<file path="config.mk">
export PLATFORM = asap7
export DESIGN_NAME = uart_tx_frame
export DESIGN_NICKNAME = d
export VERILOG_FILES = /design/src/rtl/uart_tx_pkg.sv /design/src/rtl/uart_baud_tick.sv /design/src/rtl/uart_tx_frame.sv
export SDC_FILE = /design/constraint.sdc
export NUM_CORES = 1
export LEC_CHECK = 0
export ABC_AREA = 1
export BUFFER_PORTS_ARGS = -buffer_cell BUFx2_ASAP7_75t_R
export CELL_PAD_IN_SITES_DETAIL_PLACEMENT = 2
export CELL_PAD_IN_SITES_GLOBAL_PLACEMENT = 2
export CORE_MARGIN = 2
export CORE_UTILIZATION = 25
export CORNER = TC
export CTS_BUF_LIST = BUFx2_ASAP7_75t_R
export DETAILED_ROUTE_END_ITERATION = 16
export GPL_ROUTABILITY_DRIVEN = 0
export GPL_TIMING_DRIVEN = 0
export PLACE_DENSITY_LB_ADDON = 0.05
export SLEW_MARGIN = 15
export SYNTH_ARGS = -nofsm -noshare
export SYNTH_HDL_FRONTEND = slang
export SYNTH_HIERARCHICAL = 1
export SYNTH_MINIMUM_KEEP_SIZE = 0
export SYNTH_SLANG_ARGS = --single-unit
export TNS_END_PERCENT = 10
</file>
<file path="constraint.sdc">
# times in ps, capacitances in fF
create_clock -name clk -period 475 [get_ports clk]
set_input_delay 71.25 -clock clk [delete_from_list [all_inputs] [get_ports clk]]
set_output_delay 71.25 -clock clk [all_outputs]
set_load 2 [all_outputs]
</file>
<file path="src/rtl/uart_tx_pkg.sv">
// uart_tx_pkg: shared state encoding and frame sizing for the UART transmitter
package uart_tx_pkg;
  typedef enum logic [2:0] {IDLE, START, DATA, PARITY, STOP} tx_state_t;
  function automatic int frame_bits(input int data_bits, input int parity, input int stop_bits);
    return 1 + data_bits + parity + stop_bits;
  endfunction
endpackage

</file>
<file path="src/rtl/uart_baud_tick.sv">
// uart_baud_tick: enabled divider that pulses bit_tick once every DIV enabled cycles
module uart_baud_tick #(
  parameter int DIV = 16
) (
  input  logic clk,
  input  logic rst,
  input  logic en,
  input  logic clr,
  output logic bit_tick
);
  localparam int W = $clog2(DIV);
  logic [W-1:0] cnt;
  assign bit_tick = en && cnt == W'(DIV - 1);
  always_ff @(posedge clk or negedge rst) begin
    if (!rst) cnt <= '0;
    else if (clr) cnt <= '0;
    else if (en) cnt <= bit_tick ? '0 : cnt + 1'b1;
  end
endmodule

</file>
<file path="src/rtl/uart_tx_frame.sv">
// uart_tx_frame: buffered UART transmitter with internal baud divider.
// Define TX_PARITY_EN to insert a parity bit after the data bits.
import uart_tx_pkg::*;
module uart_tx_frame #(
  parameter int DATA_BITS = 8,
  parameter int BAUD_DIV = 16,
  parameter int STOP_BITS = 1
`ifdef TX_PARITY_EN
  , parameter int PARITY_ODD = 0
`endif
) (
  input  logic                 clk,
  input  logic                 rst,
  input  logic [DATA_BITS-1:0] data_in,
  input  logic                 load,
  output logic                 ready,
  input  logic                 transmit_enable,
  output logic                 data_out,
  output logic                 busy,
  output logic                 character_sent
);
`ifdef TX_PARITY_EN
  localparam int P = 1;
  localparam tx_state_t AFTER_DATA = PARITY;
`else
  localparam int P = 0;
  localparam tx_state_t AFTER_DATA = STOP;
`endif
  localparam int IW = $clog2(frame_bits(DATA_BITS, P, STOP_BITS));
  localparam logic [IW-1:0] LAST_DATA = IW'(DATA_BITS - 1);
  localparam logic [IW-1:0] LAST_STOP = IW'(STOP_BITS - 1);
  tx_state_t state, state_n;
  logic [DATA_BITS-1:0] hold, shift;
  logic hold_valid, tick, last_stop, load_shift, accept;
  logic [IW-1:0] idx;
`ifdef TX_PARITY_EN
  logic par;
`endif
  assign ready = !hold_valid;
  assign accept = load && ready;
  assign busy = state != IDLE;
  assign character_sent = last_stop;
  assign load_shift = state_n == START && state != START;
  uart_baud_tick #(.DIV(BAUD_DIV)) u_tick (
    .clk(clk),
    .rst(rst),
    .en(transmit_enable && state != IDLE),
    .clr(load_shift),
    .bit_tick(tick)
  );
  always_ff @(posedge clk or negedge rst) begin
    if (!rst) state <= IDLE;
    else state <= state_n;
  end
  always_comb begin
    state_n = state;
    last_stop = 1'b0;
    case (state)
      IDLE:   state_n = (hold_valid && transmit_enable) ? START : IDLE;
      START:  state_n = tick ? DATA : START;
      DATA:   state_n = (tick && idx == LAST_DATA) ? AFTER_DATA : DATA;
`ifdef TX_PARITY_EN
      PARITY: state_n = tick ? STOP : PARITY;
`endif
      STOP: begin
        last_stop = tick && idx == LAST_STOP;
        state_n = last_stop ? (hold_valid ? START : IDLE) : STOP;
      end
      default: state_n = IDLE;
    endcase
  end
  always_comb begin
    data_out = 1'b1;
    if (state == START) data_out = 1'b0;
    if (state == DATA) data_out = shift[0];
`ifdef TX_PARITY_EN
    if (state == PARITY) data_out = par;
`endif
  end
  // ready is low whenever hold_valid is set, so accept and load_shift never coincide
  always_ff @(posedge clk or negedge rst) begin
    if (!rst) begin
      hold <= '0;
      hold_valid <= 1'b0;
      shift <= '0;
      idx <= '0;
    end else begin
      if (accept) begin
        hold <= data_in;
        hold_valid <= 1'b1;
      end else if (load_shift) hold_valid <= 1'b0;
      if (load_shift) shift <= hold;
      else if (tick && state == DATA) shift <= shift >> 1;
      if (load_shift) idx <= '0;
      else if (tick) idx <= (state_n != state) ? '0 : idx + 1'b1;
    end
  end
`ifdef TX_PARITY_EN
  always_ff @(posedge clk or negedge rst) begin
    if (!rst) par <= 1'b0;
    else if (load_shift) par <= ^hold ^ 1'(PARITY_ODD);
  end
`endif
endmodule

</file>
==> metrics list, run 1 <==
- Status: complete, no violations
- For the pin with the worst max-slew slack, the measured transition is 132 ps.
- Rel. slew slack: 58.6%
- Crit Path Category: reg2out
- Die width: 13.8 um
- Summed negative setup slack over all endpoints: 0 ps
- DR pass1 iterations: 2
- Setup repair after global routing missed its margin: no
- Leftover overflow at the end of global routing: 0
- Number of register bits inferred by synthesis: 28
- Number of placement rows: 35
- The critical path contains buffers and inverters numbering 5 combined.
- On the worst path, the slowest cell contributes a delay of 79 ps.
* Total track usage: 3.17%
- The Yosys step of the flow raised 33 warnings.
* Fmax achieved: 2300 MHz
- After detailed routing, the average wire length per cell comes to 1.68 um.
- In this run the power density over the cells is 11300 mW/mm^2.
- Measured along the y axis, the die boundary spans 13.8 um.
- Cell with the most instances after synthesis: DFFASRHQNx1_ASAP7_75t_R
- Library cell appearing most often on the critical path: NOR2x1_ASAP7_75t_R
- Avg Cell Area, Syn: 0.143 um^2
* HPWL after detailed placement: 370 um
* Commonest cells post-synth: DFFASRHQNx1_ASAP7_75t_R (28), NOR2x1_ASAP7_75t_R (23), NAND2x1_ASAP7_75t_R (22)
* CTS Hold Bufs: 0
- Number of fillers in the final layout: 521
- Synthesized cell area: 23.9 um^2
* Maximum buffer depth of the clock tree: 2
- Slowest library cell on the worst path: DFFASRHQNx1_ASAP7_75t_R
- Clock-pin slew was measured on the worst setup and hold paths at 53 ps.
* Cell types with the largest area share after synthesis: DFFASRHQNx1_ASAP7_75t_R (44%), NOR2x1_ASAP7_75t_R (8.4%), NAND2x1_ASAP7_75t_R (8.0%)
- Top cell type by total area after synthesis: DFFASRHQNx1_ASAP7_75t_R
- Clock latency reported for the late side of the worst-skew pair: 55 ps
- Entering global routing, the biggest net connects 29 pins.
- Clock Sinks: 28
* CTS root buffer: BUFx2_ASAP7_75t_R
- First-pass GRT wire length: 796 um
- Critical path cell sequence: INVx1 > NOR2x1 > NOR2x1 > INVx1 > NOR2x1 > BUFx12f > INVx4 > NOR2x2 > NAND2x1 > NOR2x1 > BUFx2
- Counting the buffers created by CTS gives 3.
* Number of diodes: 0
- Register area share after synthesis: 44.3%
- Maximum Capacitance Violations: 0
* Number of design-rule violations left by the first detailed-router iteration: 16
- Fraction of layout cells with a size suffix above 1: 23.6%
* Worst endpoint data arrival time: 363 ps
- The number of hold violations in the final report is 0.
* Number of post-CTS setup repair buffers: 0
- Flip-flop cell with the highest count after synthesis: DFFASRHQNx1_ASAP7_75t_R
* CTS H-Tree Depth: 1
- Fin Clk Skew: 5.30 ps
- 16 I/O pins were placed.
* Buffers added on ports: 15
- The finished cells cover 28.5 um^2.
- Static leakage: 18.0 nW
- Portion of synthesized cell area occupied by the leading cell type: 44.3%
- Core region area: 91.9 um^2
- Setup slack of the most critical reg-to-reg path: 66 ps
- Number of global-route vias before repair: 1594
- Clock tree from TritonCTS: done
- Worst Setup Start Kind: flip-flop
* IR drop worst, VDD: 1.68 mV
- The netlist uses 29 different library cells.
- Gates resized during post-CTS repair numbered 0.
- Crit-path max FO: 8
- The area growth from synthesis to layout is 19.1%.
* Detailed-route vias per instance: 5.22
- Worst Hold Class: in2reg
* Max-slew violation count: 0
- Cell family contributing the most delay on the critical path: simple AND/OR/NAND/NOR gates
- Summed over all layers, the routed wires come to 473 um.
- The final critical path takes up 91.4% of the cycle.
* Final setup vio count: 0
- After detailed placement, the total cell area comes to 28.2 um^2.
- Synthesis produced 167 cells.
- Proportion of register bits with asynchronous set or reset after synthesis: 100%
- Fin nets: 225
* Initial core utilization: 26.1%
* Total via count after detailed routing: 1472
- Remaining DRCs: 0
- Crit end category: output pin
- The tightest hold path in the finished design has a slack of 26.2 ps.
- At the worst endpoint, the required time is 404 ps.
- Total power of the final layout: 0.000322 W
- The floorplan step defined a die boundary enclosing 190 um^2.
- Shortest clock period the worst path allows after layout: 434 ps
* Number of nets with antenna violations after routing: 0
-- logic make-up (layout without fill, tap and decap cells) --
| kind of cell | after synthesis | count (layout) | synth area share [%] |
|---|---|---|---|
| flops | 28 | 28 | 44.3 |
| buf+inv | 24 | 43 | 5.91 |
| simple gates | 70 | 70 | 30.1 |
| xor+xnor | 1 | 1 | 0.670 |
| compound gates | 42 | 42 | 18.6 |
| other cells | 2 | 28 | 0.365 |
-- worst paths after layout --
kind | start | end | cells past startpoint
setup / recovery | state[2] | character_sent | 11
hold / removal | data_in[5] | hold[5] | 2
setup reg to reg | state[2] | u_tick/cnt[3] | 13
hold reg to reg | shift[7] | shift[7] | 1
max in group asynchronous | rst | idx[3] | 1
min in group asynchronous | rst | shift[2] | 1
-- registers in the layout, summed over array words and instances (netlist names) --
| signal | flops |
|---|---|
| shift | 8 |
| hold | 8 |
| u_tick/cnt | 4 |
| state | 3 |
| hold_valid | 1 |
| idx | 4 |
-- metal layers --
layer / global-route usage (%) / wire length, um / vias up
M6: 0 / 0 / 0
M7: 0 / 0 / -
M1: - / - / 594
M4: 1.23 / 25 / 11
M5: 0.818 / 11 / 2
M2: 7.14 / 216 / 834
M3: 6.21 / 220 / 31
-- cell usage in the layout (no fill, tap or decap) --
| cell | instances |
|---|---|
| AO21x1_ASAP7_75t_R | 14 |
| OA21x2_ASAP7_75t_R | 7 |
| AND3x2_ASAP7_75t_R | 1 |
| AND2x2_ASAP7_75t_R | 2 |
| INVx4_ASAP7_75t_R | 1 |
| INVx3_ASAP7_75t_R | 2 |
| NAND3x1_ASAP7_75t_R | 2 |
| NAND2x2_ASAP7_75t_R | 3 |
| AND2x4_ASAP7_75t_R | 2 |
| NAND3x2_ASAP7_75t_R | 1 |
| NOR2x1_ASAP7_75t_R | 23 |
| TIEHIx1_ASAP7_75t_R | 28 |
| INVx1_ASAP7_75t_R | 17 |
| INVx2_ASAP7_75t_R | 3 |
| AO22x1_ASAP7_75t_R | 1 |
| OR3x1_ASAP7_75t_R | 1 |
| BUFx12f_ASAP7_75t_R | 1 |
| AOI21x1_ASAP7_75t_R | 9 |
| NOR3x1_ASAP7_75t_R | 1 |
| DFFASRHQNx1_ASAP7_75t_R | 28 |
| OA22x2_ASAP7_75t_R | 1 |
| OAI21x1_ASAP7_75t_R | 8 |
| XOR2x2_ASAP7_75t_R | 1 |
| AND3x1_ASAP7_75t_R | 6 |
| NOR2x2_ASAP7_75t_R | 6 |
| AO32x1_ASAP7_75t_R | 1 |
| BUFx2_ASAP7_75t_R | 19 |
| OAI22x1_ASAP7_75t_R | 1 |
| NAND2x1_ASAP7_75t_R | 22 |
-- metrics by stage --
stage               instances  setup slack (ps)  util (%)
floorplan                 193               108         -
global placement          278              71.0      30.7
detailed placement        278              67.9      30.7
CTS                       282              34.8      31.0
global route              282              17.1      31.0
finish                    282              41.1      31.0
-- layout make-up --
class	count	area, um^2	share of cell area (%)
tap	70	2.04	7.16
inverter	22	1.08	3.79
multi-input combinational	113	11.8	41.5
tie	28	1.22	4.30
buffer	2	0.335	1.18
clock buffer	3	0.219	0.767
sequential	28	10.6	37.2
timing repair buffer	15	1.09	3.84
clock inverter	1	0.0729	0.256
-- power breakdown --
| group | internal, W | total (W) | switching, W | leakage [nW] |
|---|---|---|---|---|
| logic | 0.0000623 | 0.000143 | 0.0000812 | 12.8 |
| clock network | 0.00000757 | 0.0000309 | 0.0000234 | 0.281 |
| registers | 0.000114 | 0.000147 | 0.0000331 | 4.92 |
(Power assumes the default switching activity.)
==> inputs of run 2 (changes only) <==
--- a/config.mk
+++ b/config.mk
@@ -17,4 +17,3 @@
 export GPL_ROUTABILITY_DRIVEN = 0
-export GPL_TIMING_DRIVEN = 0
-export PLACE_DENSITY_LB_ADDON = 0.05
+export PLACE_DENSITY = 0.57
 export SLEW_MARGIN = 15
--- a/constraint.sdc
+++ b/constraint.sdc
@@ -4,2 +4,2 @@
 set_output_delay 71.25 -clock clk [all_outputs]
-set_load 2 [all_outputs]
+set_load 0.5 [all_outputs]
==> metrics list, run 2 (synthesis results as in run 1) <==
- The floorplan step defined a core boundary enclosing 91.9 um^2.
- On the final layout, the worst hold slack is 29.2 ps.
- The number of global-route vias before repair is 1475.
- Number of nets with antenna violations after routing: 0
* Clock latency reported for the late side of the worst-skew pair: 53 ps
* Detailed-route vias per instance: 5.30
- First-pass GRT wire length: 744 um
- During I/O placement, the number of pins put on the boundary was 16.
* Actual transition at the worst max-transition pin: 129 ps
- Global routing used 2.97% of the available tracks.
* Layout-stage area growth over the synthesis result: 17.4%
- Summed negative setup slack over all endpoints: 0 ps
* Total internal power: 0.000182 W
- Buffers added on ports: 15
* Total die area: 190 um^2
- Sequential share of power: 46.9%
* Hold path start: data_in[1]
- Data on the critical path is required at its endpoint by 404 ps.
- Clock Sinks: 28
- Fmax achieved: 2230 MHz
- In this run the deepest clock path goes through 2 buffers.
- In this run the critical register-to-register path is captured at u_tick/cnt[2].
- On the critical path, the stage with the largest delay is an instance of DFFASRHQNx1_ASAP7_75t_R.
- Clock share of power: 8.7%
- After clock tree synthesis, the clock-pin slew on the worst setup and hold paths is 48 ps.
- The kind of cell with the highest combined delay along the critical path is simple AND/OR/NAND/NOR gates.
- For this run, the detailed router's first-pass iteration total came to 2.
* Worst Hold End: hold[1]
- In this run the power spent charging and discharging nets is 0.000132 W.
* Share of the cycle needed by the critical path after routing: 94.3%
- Shortest clock period the worst path allows after layout: 448 ps
- Depth of the most critical reg-to-reg path: 12
- Setup repair after global routing missed its margin: no
* Number of post-CTS setup repair buffers: 0
- Crit Path Category: reg2out
- Crit end category: output pin
- Clock tree from TritonCTS: done
* Max-slew violation count: 0
- Count of buffering cells on the critical path with inverters included: 3
* IR drop worst, VDD: 2.15 mV
* Num CTS Buffers: 3
* CTS root buffer: BUFx2_ASAP7_75t_R
- Across the run, the number of max-cap violations was 0.
- The worst setup path is launched from a flip-flop.
* Critical path cell sequence: NAND2x2 > NOR2x1 > NOR2x1 > INVx1 > NOR2x1 > INVx4 > NOR2x2 > NAND2x1 > NOR2x1 > BUFx2
* Fin Clk Skew: 5.69 ps
- Rel. slew slack: 59.6%
- Power share of the combinational group: 44.4%
- CTS built an H-tree with a depth of 1.
- Largest net degree at the start of global routing: 29
- The filler cells instantiated in the layout total 520.
- For the worst setup path, the data arrival time is 377 ps.
* Static leakage: 17.1 nW
* Die width: 13.8 um
- The worst hold path was traced through 2 stages.
- Final setup vio count: 0
* CTS Hold Bufs: 0
* Worst Hold Class: in2reg
* Routed wire length: 447 um
- Among the stages of the critical path, the cell type that occurs most often is NOR2x1_ASAP7_75t_R.
* Area of the multi-input gates: 11.8 um^2
- The HPWL after detailed placement is 354 um.
- Status: complete, no violations
- Flip-flop and latch area: 10.6 um^2
* Crit-path max FO: 8
- Biggest registers after layout: hold (8), shift (8)
* Power density cells: 11200 mW/mm^2
- Number of diodes: 0
* Per-cell routed wire length: 1.60 um
- For this run, the slowest stage of the critical path takes 82 ps.
- In the layout the commonest cells are DFFASRHQNx1_ASAP7_75t_R (28), TIEHIx1_ASAP7_75t_R (28), NOR2x1_ASAP7_75t_R (23).
- Start of the worst register-to-register path: state[2]
- The die is 13.8 um tall.
* Post-cts resize count: 0
- Of the total power, the share spent switching nets is 42.1%.
- Remaining DRCs: 0
- Fin nets: 223
* Initial core utilization: 26.1%
* Number of placement rows: 35
- Total via count after detailed routing: 1478
- For this run the aggregate overflow at the end of global routing stands at 0.
- Number of design-rule violations left by the first detailed-router iteration: 20
* Setup slack of the most critical reg-to-reg path: 51 ps
- Fraction of layout cells with a size suffix above 1: 22.5%
- The number of hold violations in the final report came to 0.
## run 2: cell types whose count changed in the layout (fill, tap and decap cells not counted), sizes merged
cell  change
BUF       -2
INV       -1
## run 2: worst max path at each step
stage,from,endpoint,cells past startpoint
floorplan,state[2],u_tick/cnt[2],13
global placement,state[2],u_tick/cnt[3],12
detailed placement,state[2],idx[3],12
CTS,state[1],character_sent,10
global route,state[2],character_sent,10
finish,state[1],character_sent,10
## run 2: worst reg2reg max path: stages, from the launching register on
cell and delay [ps]:
DFFASRHQNx1_ASAP7_75t_R 78, INVx1_ASAP7_75t_R 25, NOR2x1_ASAP7_75t_R 25, NOR2x1_ASAP7_75t_R 23
INVx1_ASAP7_75t_R 25, NOR2x1_ASAP7_75t_R 50, NAND3x2_ASAP7_75t_R 42, NOR2x2_ASAP7_75t_R 16
AOI21x1_ASAP7_75t_R 27, NOR2x2_ASAP7_75t_R 34, INVx1_ASAP7_75t_R 34, OAI21x1_ASAP7_75t_R 22
NOR2x2_ASAP7_75t_R 11
## run 2: cell type report
type / instances / share of cell area [%]
clock buffer: 3 / 0.778
inverter: 22 / 3.84
multi-input combinational: 113 / 42.1
sequential: 28 / 37.8
tap: 70 / 7.27
tie: 28 / 4.36
timing repair buffer: 15 / 3.89
## run 2: per-layer routing
metal / up-vias / wire length (um) / GRT usage (%)
M2: 843 / 197 / 6.58
M3: 33 / 217 / 5.92
M7: - / 0 / 0
M4: 13 / 21 / 1.15
M6: 0 / 0 / 0
M5: 0 / 9 / 0.797
M1: 589 / - / -
## run 2: power by group through the flow
stage / registers (W) / clock network [W] / logic, W
after CTS: 0.000148 / 0.0000283 / 0.000142
after floorplan: 0.000147 / 0 / 0.000125
after global routing: 0.000151 / 0.0000300 / 0.000150
final: 0.000147 / 0.0000274 / 0.000139
after global placement: 0.000152 / 0 / 0.000141
after detailed placement: 0.000151 / 0 / 0.000141
## run 2: per-stage QoR
| stage | total power, W | util [%] | area, um^2 | std cells | setup WS (ps) |
|---|---|---|---|---|---|
| finish | 0.000314 | 30.6 | 28.1 | 279 | 27.0 |
| global route | 0.000330 | 30.6 | 28.1 | 279 | 4.41 |
| CTS | 0.000318 | 30.6 | 28.1 | 279 | 22.3 |
| detailed placement | 0.000292 | 30.3 | 27.9 | 276 | 48.8 |
| global placement | 0.000292 | 30.3 | 27.9 | 276 | 52.3 |
| floorplan | 0.000271 | - | 25.1 | 193 | 109 |
==> inputs of run 3 (changes only) <==
Settings changed: GPL_TIMING_DRIVEN from default to 0.
==> metrics list, run 3 (synthesis results as in run 1) <==
- Prior to clock tree synthesis, the placed netlist has a worst setup slack of 71.8 ps.
- In the final layout, the share of cells above drive strength 1 is 23.6%.
* Detailed-route vias per instance: 5.08
* Maximum buffer depth of the clock tree: 2
* Remaining DRCs: 0
- Crit Path Category: reg2out
- Final setup vio count: 0
* Total via count after detailed routing: 1432
* Fmax achieved: 2340 MHz
* Worst Setup Start Kind: flip-flop
* CTS Hold Bufs: 0
- Setup repair after global routing missed its margin: no
- Fin Clk Skew: 6.60 ps
- Number of placement rows: 35
- Post-cts resize count: 0
- Number of post-CTS setup repair buffers: 0
- DR pass1 iterations: 2
- Measured along the y axis, the die boundary spans 13.8 um.
- The later pin in the worst-skew pair is clocked with a latency of 53 ps.
- Summed over all failing endpoints, the final setup total negative slack is 0 ps.
* Clock tree from TritonCTS: done
* Buffers added on ports: 15
- The first global-routing pass estimated 744 um of wire.
* Number of nets with antenna violations after routing: 0
* Die width: 13.8 um
* Biggest registers after layout: hold (8), shift (8)
* Layout-stage area growth over the synthesis result: 19.1%
* Worst Hold Class: in2reg
* Status: complete, no violations
- Total track usage: 2.94%
* Number of global-route vias before repair: 1512
- After legalization and detailed placement, the total HPWL measured 342 um.
* Most frequent cells in the layout: DFFASRHQNx1_ASAP7_75t_R (28), TIEHIx1_ASAP7_75t_R (28), NOR2x1_ASAP7_75t_R (23)
* Number of fillers in the final layout: 511
- For this run, the slowest stage of the critical path takes 78 ps.
- Number of diodes: 0
- Crit-path max FO: 8
- For this configuration, the core starts out at a cell density of 26.1%.
- 16 I/O pins were placed.
* Crit end category: output pin
- Across the VDD grid, the largest voltage drop is 1.85 mV.
* Hold violation count in the final report: 0
* Slowest library cell on the worst path: DFFASRHQNx1_ASAP7_75t_R
- Static leakage: 18.0 nW
- Shortest clock period the worst path allows after layout: 427 ps
* Count of buffering cells on the critical path with inverters included: 5
* Num CTS Buffers: 3
- Power density cells: 11100 mW/mm^2
- Fin nets: 225
* Max-slew violation count: 0
- Minimum setup slack in the final design: 48.2 ps
- Rel. slew slack: 59.9%
- Clock Sinks: 28
- Of the available clock period, the critical path in the final layout requires 89.8%.
- Dividing the detail-routed wire length by the instance count gives 1.53 um.
- The cell family contributing the most delay on the critical path is simple AND/OR/NAND/NOR gates.
- Final core utilization: 31.0%
* Total die area: 190 um^2
- The tree is rooted in a BUFx2_ASAP7_75t_R.
- Largest net degree at the start of global routing: 29
- CTS H-Tree Depth: 1
* Worst endpoint data arrival time: 356 ps
- Number of design-rule violations left by the first detailed-router iteration: 13
- At the pin with the least slew margin, the transition time is 128 ps.
* Routed wire length: 431 um
* Worst Path Required: 404 ps
* Core region area: 91.9 um^2
- Leftover overflow at the end of global routing: 0
- Reg clk slew, reported paths: 52 ps
- Maximum Capacitance Violations: 0
* Library cell appearing most often on the critical path: NOR2x1_ASAP7_75t_R
- Critical path cell sequence: INVx1 > NOR2x1 > NOR2x1 > INVx1 > NOR2x1 > BUFx12f > INVx4 > NOR2x2 > NAND2x1 > NOR2x1 > BUFx2
run 3: changes by cell type in the layout (fill, tap and decap cells not counted):
cell	before	now
BUFx12f_ASAP7_75t_R	0	1
BUFx2_ASAP7_75t_R	18	19
INVx3_ASAP7_75t_R	1	2
run 3: power breakdown:
group          total [W]  switching [W]  internal, W
Sequential      0.000147      0.0000327     0.000114
Combinational   0.000140      0.0000780    0.0000622
Clock          0.0000294      0.0000219   0.00000754
run 3: path summary, 6_finish.rpt:
kind,startpoint,end,slack [ps],cells past startpoint
worst max-delay path,state[2],character_sent,48,11
worst max register to register,state[2],idx[3],74,13
min in group asynchronous,rst,hold[6],29,1
max in group asynchronous,rst,u_tick/cnt[0],415,1
worst min register to register,shift[7],shift[7],56,1
worst min-delay path,data_in[0],hold[0],27,2
run 3: layout make-up:
cell class,count,area [um^2],share of cell area [%]
Multi-Input combinational cell,113,11.8,41.5
Sequential cell,28,10.6,37.2
Tap cell,70,2.04,7.16
Tie cell,28,1.22,4.30
Timing Repair Buffer,15,1.09,3.84
Inverter,22,1.08,3.79
Buffer,2,0.335,1.18
Clock buffer,3,0.219,0.767
Clock inverter,1,0.0729,0.256
run 3: metal layers:
metal  track usage (%)  vias up  part of all wire (%)  wire [um]
M7                   0        -                     0          0
M6                   0        0                     0          0
M5               0.713        0                   2.1          9
M4                1.17       10                   5.3         23
M3                5.70       36                    48        206
M2                6.70      792                    45        192
M1                   -      594                     -          -
run 3: through the flow:
step / power (W) / cells / area, um^2 / hold slack [ps]
after floorplan: 0.000271 / 193 / 25.1 / 50.1
after global placement: 0.000292 / 278 / 28.2 / 57.7
after detailed placement: 0.000293 / 278 / 28.2 / 58.7
after CTS: 0.000322 / 282 / 28.5 / 25.4
after global routing: 0.000333 / 282 / 28.5 / 22.6
final: 0.000317 / 282 / 28.5 / 27.2
